**src/rtl/controlador_contador_pkg.sv**
```systemverilog
// controlador_contador_pkg: shared state encodings and default count width
package controlador_contador_pkg;
  localparam int ANCHO_CUENTA = 4;
  typedef enum logic [1:0] {
    EST_REPOSO   = 2'd0,
    EST_CONTANDO = 2'd1,
    EST_PAUSA    = 2'd2,
    EST_FIN      = 2'd3
  } estado_t;
endpackage

```
**src/rtl/controlador_contador_ud.sv**
```systemverilog
// contador_ud: registered up/down counter with clear, load and enable (clear > load > enable)
module contador_ud #(
  parameter int W = 4
) (
  input  logic         clk,
  input  logic         rst,
  input  logic         clr,
  input  logic         load,
  input  logic         en,
  input  logic         down,
  input  logic [W-1:0] valor,
  output logic [W-1:0] q
);
  always_ff @(posedge clk)
    q <= (rst || clr) ? '0 : load ? valor : en ? (down ? q - 1'b1 : q + 1'b1) : q;
endmodule

```
**src/rtl/controlador_contador.sv**
```systemverilog
// controlador_contador: start/pause/abort/terminal sequencer around contador_ud
// Optional down-counting is enabled by defining CONTADOR_DESCENDENTE_EN.
module controlador_contador
  import controlador_contador_pkg::*;
#(
  parameter int ANCHO = ANCHO_CUENTA
) (
  input  logic             i_clk,
  input  logic             i_rst,
  input  logic             i_inicio,
  input  logic             i_pausa,
  input  logic             i_abortar,
  input  logic             i_ciclico,
`ifdef CONTADOR_DESCENDENTE_EN
  input  logic             i_descendente,
`endif
  input  logic [ANCHO-1:0] i_limite,
  output logic [ANCHO-1:0] o_cuenta,
  output logic             o_ocupado,
  output logic             o_fin,
  output logic [1:0]       o_estado
);
  estado_t          estado, estado_sig;
  logic [ANCHO-1:0] limite, cuenta;
  logic             ciclico, fin, desc, desc_in;
  logic             inicio_ok, contar, terminal, wrap;
`ifdef CONTADOR_DESCENDENTE_EN
  assign desc_in = i_descendente;
  always_ff @(posedge i_clk)
    if (i_rst) desc <= 1'b0;
    else if (inicio_ok) desc <= i_descendente;
`else
  assign desc_in = 1'b0;
  assign desc    = 1'b0;
`endif
  assign inicio_ok = (estado == EST_REPOSO) && i_inicio && !i_abortar;
  assign contar    = (estado == EST_CONTANDO) && !i_abortar && !i_pausa;
  assign terminal  = cuenta == (desc ? '0 : limite);
  assign wrap      = contar && terminal && ciclico;
  always_comb begin
    estado_sig = i_abortar ? EST_REPOSO :
                 (estado == EST_REPOSO)   ? (i_inicio ? EST_CONTANDO : EST_REPOSO) :
                 (estado == EST_CONTANDO) ? (i_pausa ? EST_PAUSA :
                                             (terminal && !ciclico) ? EST_FIN : EST_CONTANDO) :
                 (estado == EST_PAUSA)    ? (i_pausa ? EST_PAUSA : EST_CONTANDO) :
                                            EST_REPOSO;
  end
  always_ff @(posedge i_clk)
    if (i_rst) begin
      estado  <= EST_REPOSO;
      limite  <= '0;
      ciclico <= 1'b0;
      fin     <= 1'b0;
    end else begin
      estado <= estado_sig;
      fin    <= contar && terminal;
      if (inicio_ok) begin
        limite  <= i_limite;
        ciclico <= i_ciclico;
      end
    end
  // Down mode starts and wraps by loading the limit; up mode does both by clearing.
  contador_ud #(.W(ANCHO)) u_cnt (
    .clk  (i_clk),
    .rst  (i_rst),
    .clr  (i_abortar || (inicio_ok && !desc_in) || (wrap && !desc)),
    .load ((inicio_ok && desc_in) || (wrap && desc)),
    .en   (contar && !terminal),
    .down (desc),
    .valor(inicio_ok ? i_limite : limite),
    .q    (cuenta)
  );
  assign o_cuenta  = cuenta;
  assign o_ocupado = estado != EST_REPOSO;
  assign o_fin     = fin;
  assign o_estado  = estado;
endmodule
```
**config.mk**
```make
export PLATFORM = ihp-sg13g2
export DESIGN_NAME = controlador_contador
export DESIGN_NICKNAME = d
export VERILOG_FILES = /design/src/rtl/controlador_contador_pkg.sv /design/src/rtl/controlador_contador_ud.sv /design/src/rtl/controlador_contador.sv
export SDC_FILE = /design/constraint.sdc
export NUM_CORES = 1
export LEC_CHECK = 0
export ABC_AREA = 1
export BUFFER_PORTS_ARGS = -buffer_cell sg13g2_buf_1
export CAP_MARGIN = 10
export CORE_AREA = 20 20 83 86
export CTS_CLUSTER_DIAMETER = 200
export CTS_CLUSTER_SIZE = 7
export DETAILED_ROUTE_END_ITERATION = 8
export DIE_AREA = 0 0 103 106
export PLACE_DENSITY = 0.51
export SETUP_SLACK_MARGIN = 0.4
export SYNTH_ARGS = -nofsm -noshare
export SYNTH_HDL_FRONTEND = slang
export SYNTH_SLANG_ARGS = --single-unit
```
**constraint.sdc**
```tcl
create_clock -name i_clk -period 0.85 [get_ports i_clk]
set_input_delay 0.0425 -clock i_clk [delete_from_list [all_inputs] [get_ports i_clk]]
set_output_delay 0.0425 -clock i_clk [all_outputs]
set_load 0.05 [all_outputs]
```
**ihp-sg13g2_excerpts/config.mk**
```make
# From ihp-sg13g2/config.mk (excerpt)
# The design's config.mk overrides what is set with ?=.
export DONT_USE_CELLS += \
sg13g2_lgcp_1 \
sg13g2_sighold \
sg13g2_slgcp_1 \
sg13g2_dfrbp_2
export MIN_ROUTING_LAYER    ?= Metal2
export MAX_ROUTING_LAYER    ?= Metal5
```
**ihp-sg13g2_excerpts/tech.lef**
```lef
# From ihp-sg13g2/lef/sg13g2_tech.lef (excerpt)
LAYER Metal2
  TYPE ROUTING ;
  DIRECTION VERTICAL ;
  PITCH 0.48 ;
  WIDTH 0.20 ;
END Metal2
LAYER Metal3
  TYPE ROUTING ;
  DIRECTION HORIZONTAL ;
  PITCH 0.42 ;
  WIDTH 0.20 ;
END Metal3
LAYER Metal4
  TYPE ROUTING ;
  DIRECTION VERTICAL ;
  PITCH 0.48 ;
  WIDTH 0.20 ;
END Metal4
LAYER Metal5
  TYPE ROUTING ;
  DIRECTION HORIZONTAL ;
  PITCH 0.42 ;
  WIDTH 0.20 ;
END Metal5
# From ihp-sg13g2/lef/sg13g2_stdcell.lef (excerpt)
SITE CoreSite
  CLASS CORE ;
  SIZE 0.48 BY 3.78 ;
END CoreSite
```
**ihp-sg13g2_excerpts/setRC.tcl**
```tcl
# From ihp-sg13g2/setRC.tcl (excerpt)
# kohm/um and pF/um, for estimates until the routed wires are extracted.
set_layer_rc -layer Metal2 -resistance 2.53519E-03 -capacitance 1.69121E-04
set_layer_rc -layer Metal3 -resistance 1.54329E-03 -capacitance 1.82832E-04
set_layer_rc -layer Metal4 -resistance 6.31424E-04 -capacitance 1.66454E-04
set_layer_rc -layer Metal5 -resistance 6.84051E-04 -capacitance 8.57431E-05
set_wire_rc -signal -resistance 2.07259E-03 -capacitance 1.73072E-04
set_wire_rc -clock -resistance 2.48603E-03 -capacitance 1.44812E-04
```
**ihp-sg13g2_excerpts/cells.lib**
```liberty
/* Parts of the Liberty data used for synthesis and timing (excerpt, values as in the source). It
   holds, for a selection of cell families, the type with the most total area after synthesis of run
   1. Some cells of the worst setup path after synthesis of run 1 are included. Some of that path's
   arcs have their delay table, with only the index points near the path's slews and loads. Where
   several tables fit an arc's edges, the slowest sets its delay; tables that set no delay on this
   path are left out. The other tables are samples, cut to their first index points. Everything else
   is left out. */
/* ihp-sg13g2/lib/sg13g2_stdcell_typ_1p20V_25C.lib */
library (sg13g2_stdcell_typ_1p20V_25C) {
  delay_model : table_lookup;
  capacitive_load_unit (1,pf);
  leakage_power_unit : "1pW";
  time_unit : "1ns";
  voltage_unit : "1V";
  input_threshold_pct_fall : 50;
  input_threshold_pct_rise : 50;
  nom_temperature : 25;
  nom_voltage : 1.2;
  output_threshold_pct_fall : 50;
  output_threshold_pct_rise : 50;
  slew_lower_threshold_pct_fall : 20;
  slew_lower_threshold_pct_rise : 20;
  slew_upper_threshold_pct_fall : 80;
  slew_upper_threshold_pct_rise : 80;
  operating_conditions (sg13g2_stdcell_typ_1p20V_25C) {
    process : 1;
    temperature : 25;
    voltage : 1.2;
  }
  lu_table_template (TIMING_DELAY_7x7ds1) {
    variable_1 : input_net_transition;
    variable_2 : total_output_net_capacitance;
  }
  power_lut_template (passive_POWER_7x1ds1) {
    variable_1 : input_transition_time;
  }
  cell (sg13g2_dfrbpq_1) {
    area : 48.9888;
    cell_leakage_power : 510.516;
    pin (Q) {
      direction : "output";
      function : "IQ";
      timing () {
        related_pin : "CLK";
        timing_sense : non_unate;
        timing_type : rising_edge;
        cell_rise (TIMING_DELAY_7x7ds1) {
          index_1 ("0.0186, 0.0966");
          index_2 ("0.0648, 0.108, 0.18");
          values ( \
            "0.336742, 0.456284, 0.655461", \
            "0.374646, 0.494267, 0.693571" \
          );
        }
      }
    }
    pin (CLK) {
      direction : "input";
      capacitance : 0.00276968;
      internal_power () {
        rise_power (passive_POWER_7x1ds1) {
          index_1 ("0.0186, 0.0966, 0.174");
          values ( \
            "0.0110468, 0.0106605, 0.0106869" \
          );
        }
      }
    }
    pin (D) {
      direction : "input";
      capacitance : 0.00141962;
    }
    pin (RESET_B) {
      direction : "input";
      capacitance : 0.00508666;
    }
    ff (IQ,IQN) {
      clear : "RESET_B'";
      clocked_on : "CLK";
      next_state : "D";
    }
  }
  cell (sg13g2_inv_1) {
    area : 5.4432;
    cell_leakage_power : 63.0032;
    pin (Y) {
      direction : "output";
      function : "!(A)";
    }
    pin (A) {
      direction : "input";
      capacitance : 0.00286745;
    }
  }
  cell (sg13g2_nand2_1) {
    area : 7.2576;
    cell_leakage_power : 81.2456;
    pin (Y) {
      direction : "output";
      function : "!(A*B)";
    }
    pin (A) {
      direction : "input";
      capacitance : 0.00288593;
    }
    pin (B) {
      direction : "input";
      capacitance : 0.00297812;
    }
  }
  cell (sg13g2_nand2_2) {
    area : 10.8864;
    pin (Y) {
      direction : "output";
      function : "!(A*B)";
      timing () {
        related_pin : "A";
        timing_sense : negative_unate;
        timing_type : combinational;
        cell_rise (TIMING_DELAY_7x7ds1) {
          index_1 ("0.0186, 0.0966");
          index_2 ("0.001, 0.0468, 0.078");
          values ( \
            "0.0204448, 0.0866931, 0.130066", \
            "0.0389719, 0.129352, 0.17423" \
          );
        }
      }
    }
    pin (A) {
      direction : "input";
      capacitance : 0.00559162;
    }
    pin (B) {
      direction : "input";
      capacitance : 0.00571313;
    }
  }
  cell (sg13g2_nor2_1) {
    area : 7.2576;
    cell_leakage_power : 82.9235;
    pin (Y) {
      direction : "output";
      function : "!(A+B)";
    }
    pin (A) {
      direction : "input";
      capacitance : 0.00304068;
    }
    pin (B) {
      direction : "input";
      capacitance : 0.00291906;
    }
  }
  cell (sg13g2_nor2_2) {
    area : 10.8864;
    pin (Y) {
      direction : "output";
      function : "!(A+B)";
      timing () {
        related_pin : "A";
        timing_sense : negative_unate;
        timing_type : combinational;
        cell_rise (TIMING_DELAY_7x7ds1) {
          index_1 ("0.0186, 0.0966, 0.174");
          index_2 ("0.001, 0.0234, 0.039");
          values ( \
            "0.0393946, 0.106203, 0.15156", \
            "0.0627281, 0.136898, 0.183051", \
            "0.0745904, 0.16073, 0.209575" \
          );
        }
      }
    }
    pin (A) {
      direction : "input";
      capacitance : 0.00580332;
    }
    pin (B) {
      direction : "input";
      capacitance : 0.00560432;
    }
  }
  cell (sg13g2_xnor2_1) {
    area : 14.5152;
    pin (Y) {
      direction : "output";
      function : "!(A^B)";
      timing () {
        related_pin : "B";
        timing_sense : positive_unate;
        timing_type : combinational;
        when : "A";
        cell_rise (TIMING_DELAY_7x7ds1) {
          index_1 ("0.174, 0.3294");
          index_2 ("0.001, 0.0234");
          values ( \
            "0.121679, 0.190904", \
            "0.151833, 0.223555" \
          );
        }
      }
    }
    pin (A) {
      direction : "input";
      capacitance : 0.00562179;
    }
    pin (B) {
      direction : "input";
      capacitance : 0.00508831;
    }
  }
}
```
# == The excerpt's cells in the synthesized netlist of run 1 ==
# synth_cell_usage
cell,n,area_um2
dfrbpq_1,12,587.9
nor2_1,11,79.8
nand2_1,10,72.6
inv_1,12,65.3
xnor2_1,4,58.1
nand2_2,5,54.4
nor2_2,4,43.5
other types (12),32,315.7
total,90,1277.3

# == Cell delays on the worst setup path before layout of run 1 ==
# Ideal clock, no wire load.
# synth_launch
path_kind,register to register
launch_clock_arrival_ns,0.0000
# synth_arcs
cell,pins,edge_in_out,in_slew_ns,fanout,load_pF,cell_delay_ns,t_out_ns
dfrbpq_1,CLK to Q,rise to rise,0.0000,5,0.0686,0.3381,0.3381
xnor2_1,B to Y,rise to rise,0.2841,1,0.0029,0.1492,0.4872
nand2_1,A to Y,rise to fall,0.0974,1,0.0058,0.0775,0.5647
nor2_2,A to Y,fall to rise,0.0588,4,0.0148,0.0949,0.6596
nand3_1,A to Y,rise to fall,0.0817,1,0.0055,0.0938,0.7534
nand2_2,A to Y,fall to rise,0.0792,4,0.0120,0.0554,0.8088
nor2_1,A to Y,rise to fall,0.0459,1,0.0014,0.0355,0.8442
# synth_capture
arrival_time_ns,0.8442
t_required_ns,0.7318
path_slack_ns,-0.1124

==> results of run 1 <==
-- worst register-to-register path: cells and delay by family (launching register included) --
family	cells	stage delay [ns]
AND/OR/NAND/NOR	7	0.47
flip-flops	1	0.23
buffers and inverters	1	0.04
-- per-stage QoR --
stage	cells	setup slack (ns)	hold WS, ns	instance area (µm²)
after floorplan	101	0.00360	0.0988	1380
after global placement	121	0.00575	0.223	1520
after detailed placement	121	0.0000415	0.217	1520
after CTS	130	0.000564	0.0233	1800
after global routing	137	-0.0608	0.0335	1900
final	137	0.0107	0.0296	1900
-- kinds of logic after synthesis --
family / after synthesis
buffers and inverters: 15
other: 1
xor gates and xnor gates: 8
DFF: 12
and+or+nand+nor: 41
AOI/OAI and AO/OA: 13
-- cells in the final DEF (no fill, tap or decap), drive strengths merged --
cell type | synthesis | layout
a21oi | 7 | 7
nand2 | 15 | 15
nor3 | 3 | 3
nor2 | 15 | 15
o21ai | 5 | 5
buf | 1 | 37
xor2 | 4 | 4
a22oi | 1 | 1
nor2b | 3 | 3
nand3 | 2 | 2
nand2b | 3 | 3
xnor2 | 4 | 4
tiehi | 1 | 12
dfrbpq | 12 | 12
inv | 14 | 14
-- path summary, 6_finish.rpt --
kind / start / endpoint / slack, ns / cells past startpoint
worst max register to register: o_estado[0] / u_cnt.q[3] / 0.01 / 8
worst max-delay path: o_estado[0] / u_cnt.q[3] / 0.01 / 8
worst min-delay path: i_rst / o_fin / 0.03 / 2
worst min register to register: limite[0] / limite[0] / 0.32 / 2
-- flip-flops by register name, summed over array words and instances (netlist names) --
| signal | cells |
|---|---|
| limite | 4 |
| ciclico | 1 |
| u_cnt.q | 4 |
| o_fin | 1 |
| o_estado | 2 |
-- layout make-up --
class                   count  share of cell area
multi-input cells          62               0.340
repair buffers             34               0.237
tie cells                  12              0.0458
clock buffers               3              0.0143
inverters                  14              0.0429
flip-flops and latches     12               0.319
-- what timing repair did --
| item | CTS | global route |
|---|---|---|
| setup endpoints to repair | 20 | 20 |
| endpoints found under the hold margin | 0 | 0 |
| resized for setup | 40 | 13 |
| setup buffers | 6 | 7 |
| pin swaps | 8 | 6 |
-- routing by layer --
metal   track usage  up-vias
Metal1            -      370
Metal2       0.0920      246
Metal3       0.0540        4
Metal4            0        0
Metal5            0        -
-- where the power goes --
group / switching [mW] / internal (mW)
logic: 0.0910 / 0.0774
clock network: 0.118 / 0.0710
registers: 0.0118 / 0.787
==> summary.md, run 1 <==
| Metric | Value |
|---|---|
| Status | `complete, no violations` |
| Die area | `10,900 µm²` |
| Max cap viols | `0` |
| Sequential-to-total area share from yosys stat | `0.460` |
| Vias in the first global route | `675` |
| Clock transition at path regs | `~0.08 ns` |
| WL Metal4 | `32 µm` |
| Synth unique cells | `19` |
| Drt pass-1 iters | `2` |
| Metal3 wire length | `1080 µm` |
| I/O Buffers | `17` |
| Syn avg cell area | `14.2 µm²` |
| Mapped Area | `1280 µm²` |
| CTS H-tree lvls | `1` |
| Final GP Congestion | `0.486` |
| Startpoint Class | `register` |
| Simple-gate share of the synthesized area | `0.280` |
| Max Used Layer | `Metal4` |
| Hold buffer count at cts | `0` |
| Post-synthesis xor/xnor area fraction | `0.0909` |
| Crit end category | `register` |
| Final Critical Period | `between 0.8 and 0.9 ns` |
| Sequential Area | `608 µm²` |
| Final core utilization | `0.504` |
| Final #Nets | `149` |
| Max-fanout violation count | `0` |
| Top post-synthesis cells by area | `dfrbpq_1 46%, nor2_1 6.3%, nand2_1 5.7%, inv_1 5.1%, a21oi_1 5.0%` |
| WL/cell | `roughly 19 µm` |
| WP data arrival | `0.91 ns` |
| CP Data Required Time | `0.92 ns` |
| Yosys reg bits | `12` |
| Critical path buffers and inverters | `1` |
| Core ar. | `3770 µm²` |
| Final Cycle Share | `0.987` |
| Yosys warnings | `1` |
| TritonCTS buffer count | `3` |
| Buffer depth of the longest clock path | `2` |
| Fill cells | `233` |
| Top cells by count, synth | `12 x dfrbpq_1, 12 x inv_1, 11 x nor2_1, 10 x nand2_1, 7 x a21oi_1` |
| Mux cell area share after synthesis | `0` |
| CP Cell Sequence | `inv_2, nor2_2, nand2_2, nor2b_2, nor2b_2, nor2b_1, nor2_1, nor2_1` |
| RSZ-0062 raised after global routing | `true` |
| Tap Cells | `0` |
| Multi-input logic area | `648 µm²` |
| Critical-path top delay cell | `dfrbpq_2` |
| Vias | `620` |
| Clk sinks | `12` |
| Actual slew at the worst max-slew pin | `between 0.1 and 0.15 ns` |
| CTS tree | `built` |
| Worst-Skew Late Latency | `approximately 0.17 ns` |
| CP Class | `reg2reg` |
| CP top delay family | `simple AND/OR/NAND/NOR gates` |
| Die W | `103 µm` |
| Vias per Instance | `4.53` |
| Largest family of logic cells by synthesized area | `simple AND/OR/NAND/NOR gates` |
| Min-delay worst type | `in2reg` |
| First-pass GRT wire length | `just over 4000 µm` |
| Largest net degree at the start of global routing | `9` |
| Hold Vio Cnt, Final | `0` |
| Tot GR Track Use | `0.0351` |
| Total power | `1.16 mW` |
| WL final | `2540 µm` |
| Slew Viols, Final | `0` |
| Antenna viol nets, final | `0` |
| # DRC | `0` |
| Peak supply drop | `roughly 4900 µV` |
| GR Overflow Total | `0` |
| Main synth FF type | `dfrbpq_1` |
| Slew Limit Headroom | `0.952` |
| Area growth, synth to finish | `49.0%` |
| Fin Clk Skew | `0.00849 ns` |
| CTS root buf | `buf_2` |
| Initial antenna violation count | `0` |
| Synth area leader | `dfrbpq_1` |
| PwrDens | `608 nW/µm²` |
| Crit path max fanout | `5` |
| 1st-iter DRT viols | `24` |
| Row cnt | `16` |
| Final setup viols | `0` |
| Compound-Gate Fraction of Synth Area | `0.0937` |
| Dpl hpwl | `between 1500 and 2000 µm` |
| Starting Density | `0.338` |
| Post-Route Setup TNS | `0 ns` |
| Die H | `106 µm` |
| Metal2 wire length | `1420 µm` |
| Share of layout cells above drive strength 1 | `0.409` |
| Static leakage | `between 100 and 150 nW` |
| Critical Path Max Stage Delay | `~0.23 ns` |
| # IOs | `18` |
| Area share of the largest cell type after synthesis | `0.460` |
| Fmax achieved | `1190 MHz` |
| Mapped Cells | `90` |
| Antenna Cells | `0` |
Note: power is estimated with default switching activity, not from simulation.
==> inputs of run 2 (changes only) <==
--- a/config.mk
+++ b/config.mk
@@ -15,3 +15,3 @@
 export DIE_AREA = 0 0 103 106
-export PLACE_DENSITY = 0.51
+export PLACE_DENSITY = 0.64
 export SETUP_SLACK_MARGIN = 0.4
--- a/constraint.sdc
+++ b/constraint.sdc
@@ -3,2 +3,2 @@
 set_output_delay 0.0425 -clock i_clk [all_outputs]
-set_load 0.05 [all_outputs]
+set_load 0.01 [all_outputs]
==> run 2 against run 1 <==
The flow now finishes with violations (setup timing). Critical endpoint is now u_cnt.q[0]. Final cell count shrank 0.73%. Fmax fell by 4.9%. Register-to-register slack worse by 0.04 ns. Via count rose by 5.5%. Global-route usage shrank 0.077 points.
==> summary.md, run 2 (same netlist as run 1, synthesis figures left out) <==
| Metric | Value |
|---|---|
| Status | `finished, violations left` |
| Failing checks | `setup timing` |
| Area growth, synth to finish | `39.6%` |
| Metal2 wire length | `roughly 1500 µm` |
| Actual slew at the worst max-slew pin | `0.112 ns` |
| CP Data Required Time | `0.90 ns` |
| First-pass GRT wire length | `4060 µm` |
| Critical R2R Launch | `limite[0]` |
| FF-to-FF path depth | `8` |
| Buffer depth of the longest clock path | `2` |
| Share of layout cells above drive strength 1 | `0.397` |
| Final worst slack | `-0.0324 ns` |
| CTS tree | `built` |
| Min-delay worst type | `in2reg` |
| Clk sinks | `12` |
| Final core utilization | `0.473` |
| Vias in the first global route | `648` |
| NetSw | `0.203 mW` |
| WP data arrival | `~0.94 ns` |
| Setup WS pre-CTS | `-0.0146 ns` |
| Core ar. | `roughly 3800 µm²` |
| Antenna viol nets, final | `0` |
| Final setup viols | `5` |
| Hold EP | `o_fin` |
| Final Cycle Share | `1.04` |
| Largest net degree at the start of global routing | `9` |
| Vias | `654` |
| Initial antenna violation count | `0` |
| RSZ-0062 raised after global routing | `true` |
| Metal3 wire length | `~1000 µm` |
| Clock power frac | `0.164` |
| Min-delay src | `i_rst` |
| PwrDens | `632 nW/µm²` |
| Slew Viols, Final | `0` |
| Crit path max fanout | `3` |
| Die area | `between 10,000 and 15,000 µm²` |
| Crit end category | `register` |
| Peak supply drop | `~4800 µV` |
| Slew Limit Headroom | `0.955` |
| Most frequent cells in the layout | `16 x buf_1, 14 x buf_2, 12 x tiehi` |
| WL/cell | `19.0 µm` |
| WL Metal4 | `~62 µm` |
| # DRC | `0` |
| Net Sw Frac | `0.180` |
| TritonCTS buffer count | `3` |
| GR Overflow Total | `0` |
| Tot GR Track Use | `0.0343` |
| Worst r2r dst | `u_cnt.q[0]` |
| Die H | `around 110 µm` |
| Fin Clk Skew | `0.000315 ns` |
| Final GP Congestion | `between 0.4 and 0.5` |
| CTS root buf | `buf_2` |
| Fill cells | `about 250` |
| Dpl hpwl | `1840 µm` |
| CP Class | `reg2reg` |
| Hold depth | `2` |
| 1st-iter DRT viols | `22` |
| Hold buffer count at cts | `0` |
| Worst setup path start | `limite[0]` |
| Hold Vio Cnt, Final | `0` |
| Max-fanout violation count | `0` |
| Startpoint Class | `register` |
| Worst-Skew Late Latency | `0.17 ns` |
| Vias per Instance | `approximately 4.8` |
| Tap Cells | `0` |
| # IOs | `18` |
| Most common cell after layout, fill and taps aside | `buf_1` |
| Internal power | `0.924 mW` |
| Antenna Cells | `0` |
| Die W | `103 µm` |
| Worst R2R Setup Slack | `-0.03 ns` |
| Sequential Power Share | `0.708` |
| CTS H-tree lvls | `1` |
| Post-Route Setup TNS | `-0.0899 ns` |
| WL final | `2580 µm` |
| Fmax achieved | `between 1000 and 1500 MHz` |
| Gate power share | `0.129` |
| Row cnt | `16` |
| Clock transition at path regs | `about 0.07 ns` |
| Static leakage | `132 nW` |
| Drt pass-1 iters | `4` |
| Starting Density | `0.338` |
| Max cap viols | `0` |
| Final Critical Period | `~0.9 ns` |
| I/O Buffers | `17` |
| Final #Nets | `148` |
run 2: worst max-delay path by stage:
stage	end	slack (ns)	cells after the start
after detailed placement	u_cnt.q[3]	-0.01	7
after CTS	u_cnt.q[3]	0.007	6
final	u_cnt.q[0]	-0.03	8
after floorplan	u_cnt.q[3]	0.08	6
after global routing	u_cnt.q[3]	-0.10	7
after global placement	u_cnt.q[1]	0.009	8
run 2: final cells by class:
class / instances / area (µm²) / area share
Tie cell: 12 / 87.1 / 0.0488
Timing Repair Buffer: 33 / 348 / 0.195
Multi-Input combinational cell: 62 / 633 / 0.355
Sequential cell: 12 / 604 / 0.339
Inverter: 14 / 83.5 / 0.0468
Clock buffer: 3 / 27.2 / 0.0153
run 2: stage by stage:
stage,cell area [µm²],std cells,total power [mW],hold slack [ns]
2_1_floorplan,1370,101,0.882,0.101
3_3_place_gp,1510,120,0.912,0.212
3_5_place_dp,1510,120,0.913,0.195
4_1_cts,1650,131,1.11,0.00173
5_1_grt,1780,136,1.17,-0.00197
6_report,1780,136,1.13,0.0166
run 2: power by group through the flow:
| stage | Clock, mW | Combinational (mW) | Sequential (mW) |
|---|---|---|---|
| after floorplan | 0 | 0.0728 | 0.809 |
| after global placement | 0 | 0.102 | 0.810 |
| after detailed placement | 0 | 0.102 | 0.811 |
| after CTS | 0.198 | 0.115 | 0.796 |
| after global routing | 0.218 | 0.160 | 0.796 |
| final | 0.185 | 0.145 | 0.797 |
run 2: metal layers:
layer | global-route usage | part of all wire | vias up
Metal1 | - | - | 366
Metal2 | 0.0938 | 0.57 | 270
Metal3 | 0.0500 | 0.40 | 18
Metal4 | 0 | 0.024 | 0
Metal5 | 0 | 0 | -
run 2: timing repair:
item	4_1_cts	5_1_grt
pin swaps	8	8
resized for setup	17	20
setup endpoints to repair	20	20
setup buffers	8	5
endpoints found under the hold margin	0	1
run 2: worst max-delay path: stages, from the launching register on:
cell and delay (ns):
dfrbpq_1 0.23, xor2_1 0.15, nor2_2 0.06, nand2_2 0.06, buf_2 0.09, nand2_2 0.05
nand2_2 0.04, nand2_2 0.04, nor2_1 0.05
